===== config.mk =====
export PLATFORM = ihp-sg13g2
export DESIGN_NAME = spi_master_sequencer
export DESIGN_NICKNAME = d
export VERILOG_FILES = /design/src/rtl/spi_master_sequencer.sv
export SDC_FILE = /design/constraint.sdc
export NUM_CORES = 1
export LEC_CHECK = 0
export ABC_AREA = 1
export BUFFER_PORTS_ARGS = -buffer_cell sg13g2_buf_4
export CAP_MARGIN = 20
export CORE_ASPECT_RATIO = 1.5
export CORE_MARGIN = 22
export CORE_UTILIZATION = 45
export DETAILED_ROUTE_END_ITERATION = 12
export GPL_ROUTABILITY_DRIVEN = 0
export GPL_TIMING_DRIVEN = 0
export PLACE_DENSITY = 0.66
export SLEW_MARGIN = 20
export SYNTH_ARGS = -nofsm -noshare
export SYNTH_HDL_FRONTEND = slang
export SYNTH_SLANG_ARGS = --single-unit

===== constraint.sdc =====
create_clock -name i_clk -period 1.6 [get_ports i_clk]
set_input_delay 0.32 -clock i_clk [delete_from_list [all_inputs] [get_ports i_clk]]
set_output_delay 0.32 -clock i_clk [all_outputs]
set_load 0.01 [all_outputs]

===== src/rtl/spi_master_sequencer.sv =====
// SPI mode-0 master: sequences one clock_divider through config, CS setup, N byte bursts, CS hold.
// Latency: busy 1 cycle after start, CS low 2 cycles after start, then setup + per-byte bursts + hold.
// Backpressure: stalls in LOAD (CS low, SCLK idle) until a tx byte is valid; rx has no backpressure.
module spi_master_sequencer #(
  parameter int P_CS_SETUP = 2,
  parameter int P_CS_HOLD  = 2,
  parameter int P_GAP      = 0
) (
  input  logic       i_clk,
  input  logic       i_rst_n,
  input  logic       i_start,
  input  logic [7:0] i_len,
  input  logic [7:0] i_cdiv,
  output logic       o_busy,
  output logic       o_done,
  input  logic [7:0] i_tx_data,
  input  logic       i_tx_valid,
  output logic       o_tx_ready,
  output logic [7:0] o_rx_data,
  output logic       o_rx_valid,
  output logic       o_sclk,
  output logic       o_mosi,
  input  logic       i_miso,
  output logic       o_cs_n,
  output logic [8:0] o_div_config,
  output logic       o_div_start_n,
  input  logic       i_div_ready,
  input  logic       i_div_clk,
  input  logic       i_div_rising,
  input  logic       i_div_falling
);

  typedef enum logic [3:0] {
    S_IDLE, S_CONFIG, S_CS_SETUP, S_LOAD, S_START,
    S_WAIT_BUSY, S_WAIT_DONE, S_GAP, S_CS_HOLD, S_DONE
  } state_t;

  state_t     r_state;
  logic [7:0] r_len;
  logic [7:0] r_div;
  logic [7:0] r_cnt;
  logic [7:0] r_tx_sh;
  logic [7:0] r_rx_sh;
  logic [2:0] r_bitcnt;

  logic [7:0] w_cdiv_even;
  logic [7:0] w_cdiv_san;

  // Divider only supports even divisors of at least 2
  assign w_cdiv_even = {i_cdiv[7:1], 1'b0};
  assign w_cdiv_san  = (w_cdiv_even < 8'd2) ? 8'd2 : w_cdiv_even;

  // SCLK is the divider clock itself; it idles low between bursts
  assign o_sclk = i_div_clk;

  // Transaction sequencer: state, counters, shift registers and all registered outputs
  always_ff @(posedge i_clk) begin
    if (!i_rst_n) begin
      r_state       <= S_IDLE;
      r_len         <= 8'd0;
      r_div         <= 8'd0;
      r_cnt         <= 8'd0;
      r_tx_sh       <= 8'd0;
      r_rx_sh       <= 8'd0;
      r_bitcnt      <= 3'd0;
      o_busy        <= 1'b0;
      o_done        <= 1'b0;
      o_tx_ready    <= 1'b0;
      o_rx_data     <= 8'd0;
      o_rx_valid    <= 1'b0;
      o_mosi        <= 1'b0;
      o_cs_n        <= 1'b1;
      o_div_config  <= 9'd0;
      o_div_start_n <= 1'b1;
    end else begin
      o_done     <= 1'b0;
      o_rx_valid <= 1'b0;

      // Edge strobes can arrive as soon as the divider drops ready, so both wait states shift
      if (r_state == S_WAIT_BUSY || r_state == S_WAIT_DONE) begin
        if (i_div_rising) begin
          r_rx_sh <= {r_rx_sh[6:0], i_miso};
        end
        // The 8th falling edge ends the byte; MOSI keeps its last bit
        if (i_div_falling && (r_bitcnt != 3'd7)) begin
          r_tx_sh  <= {r_tx_sh[6:0], 1'b0};
          o_mosi   <= r_tx_sh[6];
          r_bitcnt <= r_bitcnt + 3'd1;
        end
      end

      case (r_state)
        S_IDLE: begin
          if (i_start) begin
            if (i_len == 8'd0) begin
              o_done  <= 1'b1;
              r_state <= S_DONE;
            end else begin
              r_len   <= i_len;
              r_div   <= w_cdiv_san;
              o_busy  <= 1'b1;
              if (i_div_ready) begin
                o_div_config <= {w_cdiv_san, 1'b1};
              end
              r_state <= S_CONFIG;
            end
          end
        end

        S_CONFIG: begin
          // Load strobe is held for exactly one cycle, then CS drops
          if (o_div_config[0]) begin
            o_div_config[0] <= 1'b0;
            o_cs_n          <= 1'b0;
            r_cnt           <= 8'd0;
            r_state         <= S_CS_SETUP;
          end else if (i_div_ready) begin
            o_div_config <= {r_div, 1'b1};
          end
        end

        S_CS_SETUP: begin
          if (r_cnt == 8'(P_CS_SETUP - 1)) begin
            o_tx_ready <= 1'b1;
            r_state    <= S_LOAD;
          end else begin
            r_cnt <= r_cnt + 8'd1;
          end
        end

        S_LOAD: begin
          if (i_tx_valid && o_tx_ready) begin
            o_tx_ready    <= 1'b0;
            r_tx_sh       <= i_tx_data;
            o_mosi        <= i_tx_data[7];
            r_rx_sh       <= 8'd0;
            r_bitcnt      <= 3'd0;
            o_div_start_n <= 1'b0;
            r_state       <= S_START;
          end
        end

        S_START: begin
          o_div_start_n <= 1'b1;
          r_state       <= S_WAIT_BUSY;
        end

        S_WAIT_BUSY: begin
          if (!i_div_ready) begin
            r_state <= S_WAIT_DONE;
          end
        end

        S_WAIT_DONE: begin
          if (i_div_ready) begin
            o_rx_data  <= r_rx_sh;
            o_rx_valid <= 1'b1;
            r_len      <= r_len - 8'd1;
            r_cnt      <= 8'd0;
            if (r_len == 8'd1) begin
              r_state <= S_CS_HOLD;
            end else if (P_GAP == 0) begin
              o_tx_ready <= 1'b1;
              r_state    <= S_LOAD;
            end else begin
              r_state <= S_GAP;
            end
          end
        end

        S_GAP: begin
          if (r_cnt == 8'(P_GAP - 1)) begin
            o_tx_ready <= 1'b1;
            r_state    <= S_LOAD;
          end else begin
            r_cnt <= r_cnt + 8'd1;
          end
        end

        S_CS_HOLD: begin
          if (r_cnt == 8'(P_CS_HOLD - 1)) begin
            o_cs_n  <= 1'b1;
            o_done  <= 1'b1;
            o_busy  <= 1'b0;
            r_state <= S_DONE;
          end else begin
            r_cnt <= r_cnt + 8'd1;
          end
        end

        S_DONE: begin
          r_state <= S_IDLE;
        end

        default: begin
          r_state <= S_IDLE;
        end
      endcase
    end
  end

endmodule


==> results.json, run 1 <==
{
  "critPathTopFamily": "simple AND/OR/NAND/NOR gates",
  "fillCellCount": 793,
  "min_from": "i_miso",
  "report.power.total_w": 0.006213,
  "yosys_warnings": 1,
  "wl_um": 13010,
  "ys_types": 29,
  "synth_common_cells": "dfrbpq_1, a21oi_1, nor2_1",
  "grt_pass1_wl_um": 20870,
  "syn_avg_cell_area_sq_um": 14.45,
  "syn_area_sq_um": 6575,
  "cts_tree": "built",
  "numCtsBuffers": 17,
  "clock_skew_ns": 0.006616,
  "synth_top_area_share_pct": 50.67,
  "postCtsHoldBufs": 0,
  "io-pin-count": 58,
  "path_buf_inv": 3,
  "fmax_mhz": 684.5,
  "setup_ws_ns": 0.1391,
  "synthToLayoutAreaGrowth_pct": 34.46,
  "placed_cells": 593,
  "synth_ff_type": "dfrbpq_1",
  "place_ws_ns": -0.01500,
  "setup_viol": 0,
  "worstSetupStartpoint": "r_state[3]",
  "slew_viol_final": 0,
  "r2r_start": "r_state[3]",
  "slowest_stage": "dfrbpq_1",
  "clk_latency_ns": 0.29,
  "vias": 3329,
  "drive_above_1_share_pct": 16.59,
  "track_usage_pct": 6.805,
  "grt_pass1_vias": 3409,
  "gr-total-overflow": 0,
  "routedWlPerCell_um": 20.75,
  "die_y_um": 192.0,
  "worst_setup_path_start_kind": "register",
  "crit_fanout": 8,
  "die_w_um": 142.7,
  "antenna_found_initial": 0,
  "post-route-drc-count": 0,
  "syn_inst": 455,
  "ys_seq_area_share_pct": 50.67,
  "crit_type": "reg -> reg",
  "crit_top_cell": "buf_2",
  "vdd_ir_drop_max_mv": 14.97,
  "coreArea_sq_um": 14130,
  "htree_levels": 4,
  "initial_utilization_pct": 46.52,
  "regArea_sq_um": 3331,
  "yosys-top-cells-area": "dfrbpq_1, a21oi_1, nor2_1",
  "slowest_delay_ns": 0.23,
  "slew-limit-headroom_pct": 90.05,
  "ys_ff_latch": 68,
  "hold_viol_final": 0,
  "violations": "max-fanout violations",
  "fp.dieArea_sq_um": 27400,
  "worstHoldPathType": "in -> reg",
  "worstPathCellList": "nor2_2 -> nand3_1 -> nor2b_1 -> o21ai_1 -> buf_2 -> nand2_2 -> buf_4 -> buf_2 -> a21oi_1 -> nor3_1",
  "status": "complete, but fails checks",
  "antenna_left": 0,
  "hpwl_um": 10380,
  "timing.final.crit_share_pct": 91.31,
  "maxCapViolCount": 0,
  "cts_root_buf": "buf_8",
  "firstDrtPassIters": 6,
  "port_buffers": 54,
  "p_per_area_nw_per_um2": 702.7,
  "clk_path_buf_depth": 2,
  "synth.largest_area_cell": "dfrbpq_1",
  "multi_input_area_sq_um": 2791,
  "drtIter0Drc": 234,
  "tightestPinTransition_ns": 0.2496,
  "endpoint_kind": "register",
  "drv_fanout": 1,
  "diodes": 0,
  "p_leak_nw": 379.2,
  "worstPathArrival_ns": 1.62,
  "grt_max_degree": 17,
  "taps": 0,
  "yosysMostFrequentCell": "dfrbpq_1",
  "crit_required_ns": 1.76,
  "row_count": 38,
  "nets": 650,
  "cts_num_sinks": 68,
  "rrSetupSlack_ns": 0.14,
  "min_period_ns": 1.461,
  "clkTransAtPathRegs_ns": 0.03,
  "fin_cells": 627,
  "rsz0062_at_grt": "false",
  "vias_per_cell": 5.309
}
per-stage QoR:
step           hold slack (ns)  instance area [sq um]  setup TNS (ns)  utilization [%]
6_report                0.2005                   8842               0            62.55
5_1_grt                 0.1901                   8842               0            62.55
4_1_cts                 0.1887                   8784               0            62.14
2_1_floorplan           0.2617                   7062               0                -
3_5_place_dp            0.2817                   7969        -0.01956            56.38
3_3_place_gp            0.2776                   7845               0            55.51
placed cells by master (no fill, tap or decap), types with 2 or more instances in the layout:
master     n
dfrbpq_1  68
tiehi     68
a21oi_1   66
inv_1     63
buf_4     59
nor2_1    56
nand2_1   54
o21ai_1   38
nand3_1   29
buf_1     29
a22oi_1   17
buf_16    16
nor3_1    10
nand2b_1   9
nor2_2     7
nand2_2    7
buf_2      5
nor2b_1    4
nor3_2     3
nor2b_2    3
nor4_1     3
inv_2      2
nand3b_1   2
xnor2_1    2
per-layer routing:
| metal | vias to the layer above | track usage (%) | wire length [um] |
|---|---|---|---|
| Metal3 | 61 | 9.556 | 4955 |
| Metal1 | 1833 | - | - |
| Metal2 | 1435 | 18.50 | 7616 |
| Metal4 | 0 | 0.2565 | 438 |
| Metal5 | - | 0 | 0 |
power breakdown:
part / internal [W] / total (W) / switching [W]
combinational: 0.000519 / 0.00128 / 0.000758
sequential: 0.00267 / 0.00280 / 0.000137
clock: 0.00152 / 0.00213 / 0.000616
total: 0.00470 / 0.00621 / 0.00151
cells by family (layout without fill, tap and decap cells):
| kind of cell | count (synthesis) | count (layout) | share of synthesized area [%] |
|---|---|---|---|
| flip-flops | 68 | 68 | 50.67 |
| AND/OR/NAND/NOR | 189 | 189 | 23.98 |
| other | 2 | 69 | 0.2208 |
| AO/OA/AOI/OAI | 123 | 123 | 17.57 |
| buffers and inverters | 70 | 175 | 6.899 |
| XOR/XNOR | 3 | 3 | 0.6623 |
state kept, by name, indices dropped and copies added (netlist names), 4 cells and up:
register      cells
o_div_config      8
r_len             8
r_cnt             8
r_div             7
r_tx_sh           7
o_rx_data         8
r_state           4
r_rx_sh           8
worst min-delay path, stage by stage:
cell	delay (ns)
buf_4	0.06
inv_1	0.03
a21oi_1	0.05
path summary, 6_finish.rpt:
path                     end  depth (start not counted)
setup / recovery    r_len[7]                         10
hold / removal    r_rx_sh[0]                          3
setup reg to reg    r_len[7]                         10
hold reg to reg     r_div[7]                          2
area by class of cell:
class,count,area share [%]
Buffer,17,1.847
Timing Repair Buffer,76,10.73
Clock buffer,17,8.475
Multi-Input combinational cell,315,31.56
Inverter,53,3.304
Clock inverter,12,0.7388
Sequential cell,68,37.68
Tie cell,69,5.664
what timing repair did:
| action | 4_1_cts | 5_1_grt |
|---|---|---|
| setup endpoints to repair | 0 | 24 |
| setup buffers | 0 | 5 |
| endpoints found under the hold margin | 0 | 0 |
| gates resized for setup | 0 | 7 |
(Power assumes the default switching activity.)
==> run 2, diff against run 1 <==
==> constraint.sdc (replaced) <==
create_clock -name i_clk -period 1.7 [get_ports i_clk]
set_input_delay 0.34 -clock i_clk [delete_from_list [all_inputs] [get_ports i_clk]]
set_output_delay 0.34 -clock i_clk [all_outputs]
set_load 0.01 [all_outputs]
==> run 2 against run 1 <==
The flow still finishes with violations (max-fanout violations). Count of clock-buffer cells in the layout is the same. Sequential share of layout area grew 0.25 points. Design area shrank 0.66%. Worst hold slack gained 0.018 ns. Largest cell class unchanged. Cell count shrank 0.80%. First-iteration DRC count shrank 2.1%.
==> results.json, run 2 (same netlist as run 1, synthesis figures left out) <==
{
  "critPathTopFamily": "buffers and inverters",
  "cts_root_buf": "buf_8",
  "r2r_start": "r_state[2]",
  "postCtsHoldBufs": 0,
  "holdWs_ns": 0.2187,
  "status": "complete, but fails checks",
  "slew-limit-headroom_pct": 89.24,
  "wl_um": 12940,
  "diodes": 0,
  "vdd_ir_drop_max_mv": 14.18,
  "most-common-layout-cells": "dfrbpq_1, tiehi, a21oi_1, inv_1, buf_4",
  "numCtsBuffers": 17,
  "grt_max_degree": 17,
  "clk_latency_ns": 0.29,
  "crit_fanout": 8,
  "slowest_delay_ns": 0.23,
  "hpwl_um": 10380,
  "timing.final.crit_share_pct": 91.41,
  "worstPathCellList": "inv_1 -> nor2_2 -> nand3_1 -> buf_4 -> nor2_2 -> inv_1 -> nand2_2 -> buf_4 -> buf_1 -> a21oi_1 -> nor3_1",
  "antenna_left": 0,
  "violations": "max-fanout violations",
  "pwr-share-seq_pct": 45.3,
  "cp-endpoint": "r_len[7]",
  "slowest_stage": "dfrbpq_1",
  "worstHoldPathType": "in -> reg",
  "track_usage_pct": 6.805,
  "htree_levels": 4,
  "clk_path_buf_depth": 2,
  "initial_utilization_pct": 46.52,
  "hold_viol_final": 0,
  "rrSetupSlack_ns": 0.15,
  "report.power.total_w": 0.005825,
  "worst_setup_path_start_kind": "register",
  "min_period_ns": 1.554,
  "antenna_found_initial": 0,
  "clock_skew_ns": 0.006065,
  "p_sw_w": 0.001413,
  "crit_type": "reg -> reg",
  "stdcell_area_sq_um": 8784,
  "regArea_sq_um": 3331,
  "row_count": 38,
  "placed_area_sq_um": 7969,
  "io-pin-count": 58,
  "clockPowerShare_pct": 34.5,
  "cp_num_cells": 11,
  "nets": 645,
  "die_y_um": 192.0,
  "slew_viol_final": 0,
  "gr-total-overflow": 0,
  "drive_above_1_share_pct": 15.59,
  "endpoint_kind": "register",
  "switching_share_pct": 24.26,
  "worst_r2r_endpoint": "r_len[7]",
  "multi_input_area_sq_um": 2776,
  "p_leak_nw": 382.1,
  "drtIter0Drc": 229,
  "coreArea_sq_um": 14130,
  "fmax_mhz": 643.5,
  "tightestPinTransition_ns": 0.2698,
  "port_buffers": 54,
  "worstPathArrival_ns": 1.72,
  "post_cts.repair.setup_buffers": 0,
  "cts_tree": "built",
  "worstSetupStartpoint": "r_state[2]",
  "routedWlPerCell_um": 20.81,
  "synthToLayoutAreaGrowth_pct": 33.58,
  "clkTransAtPathRegs_ns": 0.03,
  "path_buf_inv": 5,
  "drv_fanout": 1,
  "p_per_area_nw_per_um2": 663.2,
  "firstDrtPassIters": 6,
  "grt_pass1_vias": 3409,
  "post-route-drc-count": 0,
  "fillCellCount": 796,
  "maxCapViolCount": 0,
  "rsz0062_at_grt": "false",
  "crit_required_ns": 1.86,
  "cts_num_sinks": 68,
  "grt_pass1_wl_um": 20870,
  "pwr-share-comb_pct": 20.2,
  "p_int_w": 0.004412,
  "worstRegToRegCells": 11,
  "taps": 0,
  "cts_resized": 0,
  "vias": 3301,
  "fp.dieArea_sq_um": 27400,
  "vias_per_cell": 5.307,
  "fin_setup_tns_ns": 0,
  "setup_viol": 0,
  "die_w_um": 142.7
}
run 2: worst reg2reg max path, delay by kind of cell, from the launching register on:
family                 cells  stage delay, ns
and+or+nand+nor            5            0.51
buffers and inverters      5            0.58
AOI/OAI and AO/OA          1            0.11
DFF                        1            0.23
run 2: final cells by class:
class	count	share of cell area, %
repair buffers	71	10.33
tie cells	69	5.701
clock buffers	17	8.531
clock inverters	12	0.7436
plain buffers	17	1.838
multi-input cells	315	31.61
inverters	53	3.326
flip-flops and latches	68	37.93
run 2: power groups by stage:
stage | registers, W | logic (W) | clock network, W
3_3_place_gp | 0.00265 | 0.00113 | 0
4_1_cts | 0.00264 | 0.00119 | 0.00204
2_1_floorplan | 0.00264 | 0.000790 | 0
6_report | 0.00264 | 0.00118 | 0.00201
5_1_grt | 0.00266 | 0.00133 | 0.00210
3_5_place_dp | 0.00266 | 0.00118 | 0
run 2: how the worst min path moves through the flow:
stage | start | cells past startpoint | slack, ns | to
after global placement | r_div[1] | 2 | 0.28 | r_div[1]
after floorplan | r_bitcnt[2] | 2 | 0.26 | r_bitcnt[2]
after global routing | i_miso | 3 | 0.21 | r_rx_sh[0]
after CTS | i_miso | 3 | 0.21 | r_rx_sh[0]
after detailed placement | r_div[1] | 2 | 0.28 | r_div[1]
final | i_miso | 3 | 0.22 | r_rx_sh[0]
run 2: through the flow:
step	cells	util [%]	setup slack (ns)
final	622	62.14	0.1461
after global routing	622	62.14	0.01115
after CTS	622	62.14	0.1600
after detailed placement	593	56.38	0.06500
after global placement	576	55.51	0.2230
after floorplan	522	-	0.5096
run 2: routing by layer:
metal	vias up	wire length, um	global-route usage (%)	part of all wire, %
Metal5	-	2	0	0.015
Metal4	2	444	0.2565	3.4
Metal3	68	4960	9.556	38
Metal2	1406	7536	18.50	58
Metal1	1825	-	-	-
==> run 3, diff against run 2 <==
--- a/config.mk
+++ b/config.mk
@@ -5,16 +5,15 @@
 export SDC_FILE = /design/constraint.sdc
 export NUM_CORES = 1
 export LEC_CHECK = 0
-export ABC_AREA = 1
-export BUFFER_PORTS_ARGS = -buffer_cell sg13g2_buf_4
+export BUFFER_PORTS_ARGS = -buffer_cell sg13g2_buf_2
 export CAP_MARGIN = 20
 export CORE_ASPECT_RATIO = 1.5
-export CORE_MARGIN = 22
+export CORE_MARGIN = 30
 export CORE_UTILIZATION = 45
 export DETAILED_ROUTE_END_ITERATION = 12
 export GPL_ROUTABILITY_DRIVEN = 0
 export GPL_TIMING_DRIVEN = 0
-export PLACE_DENSITY = 0.66
+export PLACE_DENSITY = 0.65
 export SLEW_MARGIN = 20
 export SYNTH_ARGS = -nofsm -noshare
 export SYNTH_HDL_FRONTEND = slang
==> run 3 against run 2 <==
The flow still finishes with violations (max-fanout violations). Register-to-register slack got worse by 0.04 ns. Clock skew fell by 0.0037 ns. Critical path depth fell by 1. Critical path type unchanged. Worst hold slack improved by 0.0066 ns. Area after synthesis rose by 13%.
==> results.json, run 3 <==
{
  "io-pin-count": 58,
  "status": "complete, but fails checks",
  "synthToLayoutAreaGrowth_pct": 27.00,
  "clk_latency_ns": 0.29,
  "yosys_warnings": 1,
  "stdcell_area_sq_um": 9448,
  "use_metal3_pct": 8.962,
  "initial_utilization_pct": 45.87,
  "busiest_layer": "Metal2",
  "cts_num_sinks": 68,
  "violations": "max-fanout violations",
  "grt_pass1_wl_um": 25570,
  "slew-limit-headroom_pct": 88.84,
  "crit_fanout": 8,
  "routedWlPerCell_um": 26.17,
  "timing.final.crit_share_pct": 93.48,
  "multi_input_area_sq_um": 3496,
  "grtUsagemetal4_pct": 0.1856,
  "synth_common_cells": "dfrbpq_1, a21oi_1, nand2_1",
  "report.power.total_w": 0.005781,
  "r2r_start": "r_state[1]",
  "yosysMostFrequentCell": "dfrbpq_1",
  "min_period_ns": 1.589,
  "numCtsBuffers": 17,
  "clock_skew_ns": 0.002328,
  "tightestPinTransition_ns": 0.2799,
  "wl_um": 16750,
  "holdWs_ns": 0.2253,
  "gr-total-overflow": 0,
  "slowest_delay_ns": 0.23,
  "use_metal2_pct": 17.52,
  "crit_required_ns": 1.85,
  "vias_per_cell": 5.833,
  "post-route-drc-count": 0,
  "slowest_stage": "dfrbpq_1",
  "worstPathArrival_ns": 1.74,
  "cts_tree": "built",
  "diodes": 0,
  "synth_top_area_share_pct": 44.78,
  "ys_types": 39,
  "cts_root_buf": "buf_8",
  "htree_levels": 4,
  "ys_seq_area_share_pct": 44.78,
  "syn_inst": 460,
  "worstHoldPathType": "in -> reg",
  "hpwl_um": 13400,
  "synth-xor-area-share_pct": 0.3903,
  "die_w_um": 165.0,
  "worst_setup_path_start_kind": "register",
  "vdd_ir_drop_max_mv": 6.788,
  "track_usage_pct": 6.453,
  "crit_type": "reg -> reg",
  "ys_ff_latch": 68,
  "drv_fanout": 1,
  "critPathTopFamily": "buffers and inverters",
  "syn_area_sq_um": 7439,
  "hold_viol_final": 0,
  "p_leak_nw": 478.5,
  "postCtsHoldBufs": 0,
  "regArea_sq_um": 3331,
  "fmax_mhz": 629.2,
  "placed_area_sq_um": 8602,
  "firstDrtPassIters": 4,
  "endpoint_kind": "register",
  "p_per_area_nw_per_um2": 611.8,
  "fillCellCount": 896,
  "most-common-layout-cells": "dfrbpq_1, tiehi, buf_2, buf_1, a21oi_1",
  "slew_viol_final": 0,
  "yosys-top-cells-area": "dfrbpq_1, mux2_1, a21oi_1",
  "maxCapViolCount": 0,
  "clkTransAtPathRegs_ns": 0.03,
  "vias": 3733,
  "synth-compound-area-share_pct": 11.39,
  "worstSetupStartpoint": "r_state[1]",
  "grt_pass1_vias": 3812,
  "syn_avg_cell_area_sq_um": 16.17,
  "rrSetupSlack_ns": 0.11,
  "nets": 663,
  "path_buf_inv": 5,
  "synth_ff_type": "dfrbpq_1",
  "port_buffers": 53,
  "row_count": 41,
  "synth_mux_area_share_pct": 7.317,
  "synth_comb_area_leader": "simple AND/OR/NAND/NOR gates",
  "taps": 0,
  "drtIter0Drc": 250,
  "rsz0062_at_grt": "false",
  "setup_viol": 0,
  "fp.dieArea_sq_um": 35880,
  "drive_above_1_share_pct": 18.59,
  "antenna_found_initial": 0,
  "synth.largest_area_cell": "dfrbpq_1",
  "die_y_um": 217.5,
  "clk_path_buf_depth": 2,
  "antenna_left": 0,
  "coreArea_sq_um": 16220,
  "yosys.area_share.simple_pct": 27.90,
  "worstPathCellList": "buf_8 -> buf_1 -> nand3b_1 -> or4_1 -> o21ai_1 -> buf_8 -> buf_16 -> buf_1 -> nor2_2 -> a221oi_1",
  "min_from": "i_tx_data[0]",
  "grt_max_degree": 17
}
==> run 3: final cells by class <==
class,count,share of cell area (%)
Timing Repair Buffer,84,7.490
Tie cell,69,5.301
Multi-Input combinational cell,339,37.01
Clock inverter,12,0.6914
Clock buffer,17,7.932
Buffer,40,5.665
Sequential cell,68,35.26
Inverter,11,0.6530
==> run 3: stage by stage <==
step	setup slack [ns]	std cells	TNS [ns]	util [%]
3_5_place_dp	-0.008983	607	-0.008983	53.04
4_1_cts	0.07962	636	0	58.07
3_3_place_gp	0.2581	580	0	51.83
6_report	0.1108	640	0	58.26
5_1_grt	0.0009484	640	0	58.26
2_1_floorplan	0.5224	527	0	-
==> run 3: tightest hold or removal path: stages <==
cell and delay (ns):
buf_2 0.06, nand2_1 0.03, a21oi_1 0.05
==> run 3: cells by family after synthesis <==
logic type / after synthesis
DFF: 68
muxes: 30
AOI/OAI and AO/OA: 88
buffers and inverters: 51
and+or+nand+nor: 219
other: 2
xor gates and xnor gates: 2
==> run 3: worst paths after layout <==
check / endpoint / cells past startpoint
max reg2reg: r_cnt[7] / 10
min: r_tx_sh[0] / 3
max: r_cnt[7] / 10
min reg2reg: r_div[1] / 2
==> run 3: metal layers <==
| layer | routed length [um] | up-vias |
|---|---|---|
| Metal5 | 0 | - |
| Metal4 | 734 | 0 |
| Metal3 | 6479 | 107 |
| Metal2 | 9536 | 1683 |
| Metal1 | - | 1943 |
==> run 3: power breakdown <==
part / internal (W) / switching (W)
sequential: 0.00236 / 0.0000636
combinational: 0.000650 / 0.000687
clock: 0.00143 / 0.000594
==> run 3: timing repair <==
item | 4_1_cts | 5_1_grt
setup buffers | 0 | 4
endpoints found under the setup margin | 0 | 6
resized for setup | 0 | 1
